==> src/rtl/uart_tx_mmio_if.sv <==
// rtl/uart_tx_mmio_if.sv - data-memory port bundle for the UART transmitter window
//
// Purpose: groups the core's port-B dmem signals seen by uart_tx_mmio.
// Signals:
//   addr     [31:0] byte address          (master -> slave)
//   data_i   [31:0] write data            (master -> slave)
//   data_en  [3:0]  byte-lane enables     (master -> slave)
//   write_en        write strobe          (master -> slave)
//   data_o   [31:0] registered read data  (slave -> master)
`timescale 1ns/1ps

interface uart_tx_mmio_if;
  logic [31:0] addr;
  logic [31:0] data_i;
  logic [3:0]  data_en;
  logic        write_en;
  logic [31:0] data_o;

  modport master (output addr, output data_i, output data_en, output write_en, input data_o);
  modport slave  (input addr, input data_i, input data_en, input write_en, output data_o);
endinterface

==> src/rtl/uart_tx_mmio.sv <==
// rtl/uart_tx_mmio.sv - memory-mapped UART transmitter with TX FIFO (8N1, 8E1 with UART_TX_PARITY_EN)
//
// Purpose: TXDATA (+0) stores push bytes into a FIFO, a bit-timing FSM
// serialises them onto tx. STATUS (+4) reads back full/empty/busy/overflow
// and occupancy with one-cycle latency; writing bit3 of STATUS clears overflow.
// Optional feature macro: UART_TX_PARITY_EN adds an even-parity bit.
// Ports:
//   clk        core clock
//   reset      asynchronous active-low reset
//   bus        dmem port (uart_tx_mmio_if.slave)
//   tx         serial output, idle high
//   busy       frame on the wire or FIFO non-empty
//   fifo_full  FIFO holds FIFO_DEPTH entries
`timescale 1ns/1ps

module uart_tx_mmio #(
  parameter logic [31:0] BASE_ADDR    = 32'h3000_0000,
  parameter int          CLKS_PER_BIT = 543,
  parameter int          FIFO_DEPTH   = 16
) (
  input  logic           clk,
  input  logic           reset,
  uart_tx_mmio_if.slave  bus,
  output logic           tx,
  output logic           busy,
  output logic           fifo_full
);

  localparam int AW = $clog2(FIFO_DEPTH);
  localparam int CW = AW + 1;
  localparam logic [15:0] BAUD_TC = 16'(CLKS_PER_BIT - 1);

`ifdef UART_TX_PARITY_EN
  typedef enum logic [2:0] {S_IDLE, S_START, S_DATA, S_PARITY, S_STOP} state_t;
`else
  typedef enum logic [2:0] {S_IDLE, S_START, S_DATA, S_STOP} state_t;
`endif

  state_t        state_q, state_d;
  logic [15:0]   baud_q, baud_d;
  logic [2:0]    bit_q, bit_d;
  logic [7:0]    shift_q, shift_d;
`ifdef UART_TX_PARITY_EN
  logic          parity_q, parity_d;
`endif

  logic [7:0]    mem_q [FIFO_DEPTH];
  logic [AW-1:0] wr_ptr_q, rd_ptr_q;
  logic [CW-1:0] count_q;
  logic          overflow_q;
  logic [31:0]   data_o_q;

  logic          hit, wr_txdata, wr_status, push, pop, fifo_empty, bit_tc;
  logic [7:0]    push_byte;
  logic [31:0]   status;
  logic          unused_addr_lsbs;

  assign unused_addr_lsbs = ^bus.addr[1:0];

  assign hit        = (bus.addr[31:3] == BASE_ADDR[31:3]);
  assign wr_txdata  = bus.write_en & hit & ~bus.addr[2];
  assign wr_status  = bus.write_en & hit & bus.addr[2];
  assign fifo_full  = (count_q == CW'(FIFO_DEPTH));
  assign fifo_empty = (count_q == '0);
  // Fullness is judged on registered count, so a same-cycle pop never rescues a push.
  assign push       = wr_txdata & ~fifo_full;
  assign pop        = (state_q == S_IDLE) & ~fifo_empty;
  assign busy       = (state_q != S_IDLE) | ~fifo_empty;
  assign bit_tc     = (baud_q == BAUD_TC);
  assign bus.data_o = data_o_q;

  // Only a clean one-hot lane enable selects an upper byte; anything else falls back to lane 0.
  always_comb begin
    case (bus.data_en)
      4'b0010: push_byte = bus.data_i[15:8];
      4'b0100: push_byte = bus.data_i[23:16];
      4'b1000: push_byte = bus.data_i[31:24];
      default: push_byte = bus.data_i[7:0];
    endcase
  end

  assign status = {16'h0, 8'(count_q), 4'h0, overflow_q, busy, fifo_empty, fifo_full};

  always_ff @(posedge clk) begin
    if (push) mem_q[wr_ptr_q] <= push_byte;
  end

  always_ff @(posedge clk or negedge reset) begin
    if (!reset) begin
      wr_ptr_q   <= '0;
      rd_ptr_q   <= '0;
      count_q    <= '0;
      overflow_q <= 1'b0;
      data_o_q   <= '0;
    end else begin
      if (push) wr_ptr_q <= wr_ptr_q + AW'(1);
      if (pop)  rd_ptr_q <= rd_ptr_q + AW'(1);
      case ({push, pop})
        2'b10:   count_q <= count_q + CW'(1);
        2'b01:   count_q <= count_q - CW'(1);
        default: count_q <= count_q;
      endcase
      if (wr_txdata && fifo_full)          overflow_q <= 1'b1;
      else if (wr_status && bus.data_i[3]) overflow_q <= 1'b0;
      data_o_q <= (hit && bus.addr[2]) ? status : 32'h0;
    end
  end

  always_ff @(posedge clk or negedge reset) begin
    if (!reset) begin
      state_q  <= S_IDLE;
      baud_q   <= '0;
      bit_q    <= '0;
      shift_q  <= '0;
`ifdef UART_TX_PARITY_EN
      parity_q <= 1'b0;
`endif
    end else begin
      state_q  <= state_d;
      baud_q   <= baud_d;
      bit_q    <= bit_d;
      shift_q  <= shift_d;
`ifdef UART_TX_PARITY_EN
      parity_q <= parity_d;
`endif
    end
  end

  // Baud counter defaults to reload; it only advances while a bit is still being held.
  always_comb begin
    state_d  = state_q;
    baud_d   = '0;
    bit_d    = bit_q;
    shift_d  = shift_q;
    tx       = 1'b1;
`ifdef UART_TX_PARITY_EN
    parity_d = parity_q;
`endif
    case (state_q)
      S_IDLE: begin
        if (pop) begin
          shift_d = mem_q[rd_ptr_q];
          bit_d   = '0;
          state_d = S_START;
`ifdef UART_TX_PARITY_EN
          parity_d = ^mem_q[rd_ptr_q];
`endif
        end
      end
      S_START: begin
        tx = 1'b0;
        if (bit_tc) state_d = S_DATA;
        else        baud_d  = baud_q + 16'd1;
      end
      S_DATA: begin
        tx = shift_q[0];
        if (bit_tc) begin
          if (bit_q == 3'd7) begin
`ifdef UART_TX_PARITY_EN
            state_d = S_PARITY;
`else
            state_d = S_STOP;
`endif
          end else begin
            shift_d = {1'b0, shift_q[7:1]};
            bit_d   = bit_q + 3'd1;
          end
        end else begin
          baud_d = baud_q + 16'd1;
        end
      end
`ifdef UART_TX_PARITY_EN
      S_PARITY: begin
        tx = parity_q;
        if (bit_tc) state_d = S_STOP;
        else        baud_d  = baud_q + 16'd1;
      end
`endif
      S_STOP: begin
        tx = 1'b1;
        if (bit_tc) state_d = S_IDLE;
        else        baud_d  = baud_q + 16'd1;
      end
      default: state_d = S_IDLE;
    endcase
  end

endmodule

==> src/flat_wrapper.sv <==
// flat-port wrapper written by rule: the top's interface ports become plain ports
module uart_tx_mmio_flat 
#(
  parameter logic [31:0] BASE_ADDR    = 32'h3000_0000,
  parameter int          CLKS_PER_BIT = 543,
  parameter int          FIFO_DEPTH   = 16
)
  (clk, reset, tx, busy, fifo_full, bus_addr, bus_data_i, bus_data_en, bus_write_en, bus_data_o);
  uart_tx_mmio_if bus_i ();
  input  logic clk;
  input  logic reset;
  output logic tx;
  output logic busy;
  output logic fifo_full;
  input wire logic [$bits(bus_i.addr)-1:0] bus_addr;
  input wire logic [$bits(bus_i.data_i)-1:0] bus_data_i;
  input wire logic [$bits(bus_i.data_en)-1:0] bus_data_en;
  input wire logic [$bits(bus_i.write_en)-1:0] bus_write_en;
  output wire logic [$bits(bus_i.data_o)-1:0] bus_data_o;
  assign bus_i.addr = bus_addr;
  assign bus_i.data_i = bus_data_i;
  assign bus_i.data_en = bus_data_en;
  assign bus_i.write_en = bus_write_en;
  assign bus_data_o = bus_i.data_o;
  uart_tx_mmio #(.BASE_ADDR(BASE_ADDR), .CLKS_PER_BIT(CLKS_PER_BIT), .FIFO_DEPTH(FIFO_DEPTH)) u_core (.clk(clk), .reset(reset), .bus(bus_i), .tx(tx), .busy(busy), .fifo_full(fifo_full));
endmodule
==> config.mk <==
export PLATFORM = asap7
export DESIGN_NAME = uart_tx_mmio_flat
export DESIGN_NICKNAME = d
export VERILOG_FILES = /design/src/rtl/uart_tx_mmio_if.sv /design/src/rtl/uart_tx_mmio.sv /design/src/flat_wrapper.sv
export SDC_FILE = /design/constraint.sdc
export NUM_CORES = 1
export LEC_CHECK = 0
export BUFFER_PORTS_ARGS = -buffer_cell BUFx2_ASAP7_75t_R
export CORE_ASPECT_RATIO = 0.9
export CORE_MARGIN = 2
export CORE_UTILIZATION = 55
export CORNER = BC
export DETAILED_ROUTE_END_ITERATION = 8
export PLACE_DENSITY = 0.89
export SLEW_MARGIN = 20
export SYNTH_ARGS = -nofsm -noshare
export SYNTH_HDL_FRONTEND = slang
export SYNTH_SLANG_ARGS = --single-unit
==> constraint.sdc <==
# times in ps, capacitances in fF
create_clock -name clk -period 486 [get_ports clk]
set_clock_uncertainty 10 [all_clocks]
set_input_delay 48.6 -clock clk [delete_from_list [all_inputs] [get_ports clk]]
set_output_delay 48.6 -clock clk [all_outputs]
set_load 1 [all_outputs]
==> flow_summary.yaml, run 1 <==
power:
  p_leak_nw: 100
  combPwrFrac: 0.041
  ir_drop_v: 0.00316
  power.share.clock: 0.476
  p_switching_mw: 0.281
  sw_frac_of_total: 0.273
  power.density_mw_per_mm2: 6820
  p_int_mw: 0.751
  power_mw: 1.03
  seq_power_share: 0.483
setup_path:
  crit_arrival_ps: 440
  worstSetupPathType: "flop to flop"
  path_cells: "AND5x1 -> OR5x2 -> BUFx6f -> BUFx16f -> BUFx3 -> OR3x1 -> XOR2x2"
  required_ps: 525
  worstPathMaxFanout: 56
  crit_family: "buffers and inverters"
  startpoint_type: "flop"
  rrSetupSlack_ps: 86
  max_stage_delay_ps: 62
  end_kind: "flop"
  cp_slowest_cell: "DFFASRHQNx1"
  worstRegToRegCells: 7
  worst-path-buf-inv: 3
  path_depth: 7
clock_tree:
  cts_buffers: 17
  clk_latency_ps: 67
  cts.sinks: 180
  ctsHoldBuffers: 0
  post-cts-setup-buffer-count: 0
  clk_path_buf_depth: 2
  cts_tree: "done"
  htreeDepth: 4
  clkTransAtPathRegs_ps: 14
  ctsRootBufferMaster: "BUFx4"
  post_cts_resized: 0
worst_hold_path:
  hp-class: "input port to async pin"
grt:
  grt_max_degree: 94
  groute.usage.overall: 0.0846
  grt.overflow.total: 0
  grt_pass1_wl_microns: 4430
  grt_pass1_vias: 8623
detailed_routing:
  ant_nets: 0
  drt-initial-drc-count: 329
  drc: 0
  post_drt_wl_per_cell_microns: 2.29
  via_per_inst: 7.77
  first_pass_iters: 6
  wl_microns: 2830
  num_vias: 9579
layout:
  syn_to_final_growth_pct: 7.38
  layout_common_cells: "OAI21x1, OA21x2, DFFHQNx1"
  diodes: 0
  nFillCells: 1153
  fin_cells: 1233
  layout_commonest_cell: "OAI21x1"
  nets: 1183
  stdcell_area_sq_um: 151
  drive_above_1_share: 0.372
place:
  placed_cell_area_sq_um: 145
  dp_cells: 1200
  gp_congestion: 0.572
  portBuffers: 80
  dpl.hpwl_microns: 1960
floorplanning:
  die_y_microns: 19.2
  die_w_microns: 20.9
  ios: 106
  die-area_sq_um: 401
  row_count: 55
  start_util: 0.566
  coreArea_sq_um: 249
sta:
  maxSlewHeadroom: 0.394
  setup_viol: 0
  finalHoldViolCount: 0
  hold_slack_ps: 6.69
  tns_ps: 0
  slew_violations: 0
  worst_pin_slew_ps: 194
  fin_crit_ps: 400
  max_freq_mhz: 2500
  period_share: 0.824
  rsz0062_at_grt: "no"
synthesis:
  async_reset_ff_frac: 0.289
  synthCells: 1043
  syn-cell-area_sq_um: 141
  ys_types: 35
  ys_ff_latch: 180
  syn_area_per_cell_sq_um: 0.135
  yosysWarnings: 1
  yosysSeqAreaShare: 0.404
  synthFlopType: "DFFHQNx1"
flow_run:
  cap_violations: 0
status:
  status: "complete, no violations"
## logic make-up (layout without fill, tap and decap cells)
logic type / Yosys count / after routing / synth area share
other cells: 2 / 75 / 0.000620
fa+ha+maj: 2 / 2 / 0.00289
simple gates: 251 / 251 / 0.162
xor+xnor: 11 / 11 / 0.0125
flops: 180 / 180 / 0.404
compound gates: 402 / 402 / 0.325
buf+inv: 195 / 202 / 0.0928
## registers in the layout, indices dropped and copies added (netlist names)
signal             cells
u_core.bit_q           3
u_core.wr_ptr_q        4
u_core.state_q         2
u_core.mem_q         128
u_core.shift_q         8
u_core.overflow_q      1
u_core.count_q         5
u_core.bus.data_o      9
u_core.baud_q         16
u_core.rd_ptr_q        4
## per-layer routing
layer	GRT usage	share of wire	wire, microns
M6	0	0	0
M7	0	0	0
M4	0.0303	0.12	351
M3	0.169	0.50	1400
M2	0.192	0.35	978
M5	0.0209	0.034	95
## worst paths after layout
check,to,from
min in group clk,u_core.overflow_q,bus_write_en
max,u_core.wr_ptr_q[2],u_core.count_q[3]
min reg2reg,u_core.bit_q[2],u_core.bit_q[2]
max in group asynchronous,u_core.wr_ptr_q[1],reset
max reg2reg,u_core.wr_ptr_q[2],u_core.count_q[3]
min,u_core.shift_q[4],reset
## metrics by stage
stage | utilization | worst slack [ps]
2_1_floorplan | - | 111
3_3_place_gp | 0.579 | 108
3_5_place_dp | 0.579 | 103
4_1_cts | 0.606 | 135
5_1_grt | 0.607 | 105
6_report | 0.607 | 85.6
## area by class of cell
cell class / count / area (sq um) / share of cell area
Clock buffer: 19 / 3.72 / 0.0245
Clock inverter: 13 / 2.90 / 0.0192
Inverter: 82 / 3.59 / 0.0237
Multi-Input combinational cell: 666 / 70.8 / 0.468
Sequential cell: 180 / 57.0 / 0.377
Tap cell: 110 / 3.21 / 0.0212
Tie cell: 75 / 3.28 / 0.0217
Timing Repair Buffer: 88 / 6.88 / 0.0454
## worst reg2reg max path, stage delays in order (launching register included)
cell and delay, ps:
DFFASRHQNx1 62, AND5x1 36, OR5x2 39, BUFx6f 27, BUFx16f 54, BUFx3 93
OR3x1 40, XOR2x2 25
## power groups by stage
stage / clock network [mW] / logic (mW) / registers (mW)
final: 0.492 / 0.0423 / 0.498
after global routing: 0.508 / 0.0443 / 0.498
after CTS: 0.493 / 0.0416 / 0.499
after detailed placement: 0 / 0.0416 / 0.516
after global placement: 0 / 0.0411 / 0.516
after floorplan: 0 / 0.0268 / 0.516
## synth_stat cells (6+ instances only)
cell           n  share of area
OAI21x1      161           0.13
OA21x2       149           0.11
DFFHQNx1     128           0.26
BUFx2         88          0.045
INVx1         82          0.025
NAND2x1       61          0.038
OR2x2         54          0.033
DFFASRHQNx1   52           0.14
OA211x2       38          0.031
OR3x1         34          0.021
AO21x1        24          0.015
AND2x2        22          0.014
AND3x1        21          0.013
OR4x1         19          0.014
NOR2x1        16         0.0099
BUFx6f        14          0.014
AO222x2       13          0.016
AND4x1        11         0.0080
BUFx3          8         0.0050
AO211x2        7          0.012
OR5x1          6         0.0050
XNOR2x2        6         0.0068
No activity file was read; power rests on OpenSTA's default activity.
==> run 2: changes to the inputs <==
--- a/config.mk
+++ b/config.mk
@@ -8,10 +8,10 @@
 export BUFFER_PORTS_ARGS = -buffer_cell BUFx2_ASAP7_75t_R
 export CORE_ASPECT_RATIO = 0.9
 export CORE_MARGIN = 2
-export CORE_UTILIZATION = 55
+export CORE_UTILIZATION = 54
 export CORNER = BC
 export DETAILED_ROUTE_END_ITERATION = 8
-export PLACE_DENSITY = 0.89
+export PLACE_DENSITY = 0.9
 export SLEW_MARGIN = 20
 export SYNTH_ARGS = -nofsm -noshare
 export SYNTH_HDL_FRONTEND = slang
==> constraint.sdc (replaced) <==
# times in ps, capacitances in fF
create_clock -name clk -period 360 [get_ports clk]
set_clock_uncertainty 10 [all_clocks]
set_input_delay 36 -clock clk [delete_from_list [all_inputs] [get_ports clk]]
set_output_delay 36 -clock clk [all_outputs]
set_load 1 [all_outputs]
==> run 2 against run 1 <==
  * Die area is 1.5% higher
  * Flip-flop and latch count stayed put
  * Fmax is 18% higher
  * Clock-buffer cell count stayed put
  * Register-to-register slack worse by 64 ps
  * Routed wire length stayed put
  * First-iteration DRC count is 33% lower
  * Final cell count is 0.41% higher
  * Combinational power is 37% higher
  * Critical endpoint is now u_core.mem_q[15][3]
==> flow_summary.yaml, run 2 (synthesized netlist as in run 1, its figures left out) <==
status:
  status: "complete, no violations"
place:
  gp_congestion: 0.565
  dpl.hpwl_microns: 1970
  portBuffers: 80
  pre_cts_slack_ps: 12.8
sta:
  tns_ps: 0
  worst_pin_slew_ps: 283
  period_share: 0.939
  fin_crit_ps: 338
  setup_ws_ps: 21.9
  rsz0062_at_grt: "no"
  maxSlewHeadroom: 0.116
  setup_viol: 0
  max_freq_mhz: 2960
  finalHoldViolCount: 0
  slew_violations: 0
clock_tree:
  clkTransAtPathRegs_ps: 15
  post_cts_resized: 0
  cts_tree: "done"
  cts_buffers: 17
  htreeDepth: 4
  clk_latency_ps: 65
  ctsHoldBuffers: 1
  post-cts-setup-buffer-count: 0
  clk_path_buf_depth: 2
  cts.sinks: 180
  ctsRootBufferMaster: "BUFx4"
worst_hold_path:
  hp-class: "input port to async pin"
grt:
  groute.usage.overall: 0.0842
  grt.overflow.total: 0
  grt_pass1_wl_microns: 4480
  grt_pass1_vias: 8883
  grt_max_degree: 82
setup_path:
  worstPathMaxFanout: 65
  required_ps: 408
  max_stage_delay_ps: 63
  end_kind: "flop"
  worstRegToRegCells: 5
  cp_slowest_cell: "DFFASRHQNx1"
  crit_arrival_ps: 386
  path_cells: "AND5x1 -> OR5x2 -> BUFx6f -> OR2x2 -> OA21x2"
  r2r-start: "u_core.count_q[3]"
  rrSetupSlack_ps: 22
  startpoint_type: "flop"
  worstSetupPathType: "flop to flop"
  regToRegEndpoint: "u_core.mem_q[15][3]"
layout:
  nets: 1188
  largest_reg_flops: 128
  nFillCells: 1187
  layout_commonest_cell: "OAI21x1"
  regMostFlops: "u_core.mem_q"
  diodes: 0
  drive_above_1_share: 0.374
  layout_common_cells: "OAI21x1, OA21x2, DFFHQNx1"
  syn_to_final_growth_pct: 6.78
detailed_routing:
  wl_m3_microns: 1400
  m2_length_microns: 978
  maxUsedRoutingLayer: "M5"
  via_per_inst: 7.88
  wl_microns: 2830
  first_pass_iters: 4
  post_drt_wl_per_cell_microns: 2.28
  drt-initial-drc-count: 220
  ant_nets: 0
  wl_m4_microns: 350
  num_vias: 9756
  drc: 0
power:
  power.density_mw_per_mm2: 9000
  ir_drop_v: 0.00423
  p_leak_nw: 99.7
floorplanning:
  row_count: 56
  ios: 106
  coreArea_sq_um: 256
  die_y_microns: 19.3
  die_w_microns: 21.0
  die-area_sq_um: 407
  start_util: 0.550
flow_run:
  cap_violations: 0
==> run 2: changes by cell type in the layout (fill, tap and decap cells not counted), sizes merged <==
cell,delta
BUF,+5
CKINVDC,-4
INV,+2
==> run 2: worst max path at each step <==
| stage | from | to | slack [ps] |
|---|---|---|---|
| final | u_core.count_q[3] | u_core.mem_q[15][3] | 22 |
| after global routing | u_core.count_q[3] | u_core.count_q[2] | 18 |
| after global placement | bus_addr[4] | u_core.count_q[2] | 19 |
| after CTS | u_core.count_q[3] | u_core.count_q[2] | 29 |
| after detailed placement | bus_addr[4] | u_core.count_q[2] | 13 |
| after floorplan | bus_addr[11] | u_core.count_q[2] | 1 |
==> run 2: worst max-delay path: cells and delay by family (launching register included) <==
kind / cells / cell delay [ps]
buffers and inverters: 1 / 20
and+or+nand+nor: 3 / 130
DFF: 1 / 63
AOI/OAI and AO/OA: 1 / 22
==> run 2: per-stage QoR <==
stage | util | std cells | hold slack (ps) | total power, mW | area, sq um
3_5_place_dp | 0.565 | 1205 | 29.8 | 0.752 | 145
6_report | 0.587 | 1238 | 2.13 | 1.36 | 151
2_1_floorplan | - | 1116 | 9.10 | 0.732 | 144
5_1_grt | 0.587 | 1238 | 6.47 | 1.38 | 151
3_3_place_gp | 0.565 | 1205 | 29.0 | 0.752 | 145
4_1_cts | 0.587 | 1236 | 0.588 | 1.36 | 150
==> run 2: area by class of cell <==
| class | instances | area [sq um] | share of cell area |
|---|---|---|---|
| tie | 75 | 3.28 | 0.0218 |
| clock inverter | 11 | 1.78 | 0.0118 |
| clock buffer | 19 | 3.72 | 0.0247 |
| timing repair buffer | 93 | 7.04 | 0.0468 |
| multi-input combinational | 666 | 70.9 | 0.471 |
| tap | 112 | 3.27 | 0.0217 |
| inverter | 82 | 3.59 | 0.0238 |
| sequential | 180 | 57.0 | 0.379 |
==> run 2: power by group <==
part	internal [mW]	total, mW	switching [mW]
clock network	0.312	0.625	0.314
logic	0.0183	0.0579	0.0395
registers	0.673	0.673	0.00000000351
total	1.00	1.36	0.353
==> run 2: layer usage <==
layer,up-vias,GRT usage
M6,0,0
M3,649,0.170
M7,-,0
M1,3656,-
M2,5363,0.193
M4,88,0.0290
M5,0,0.0177
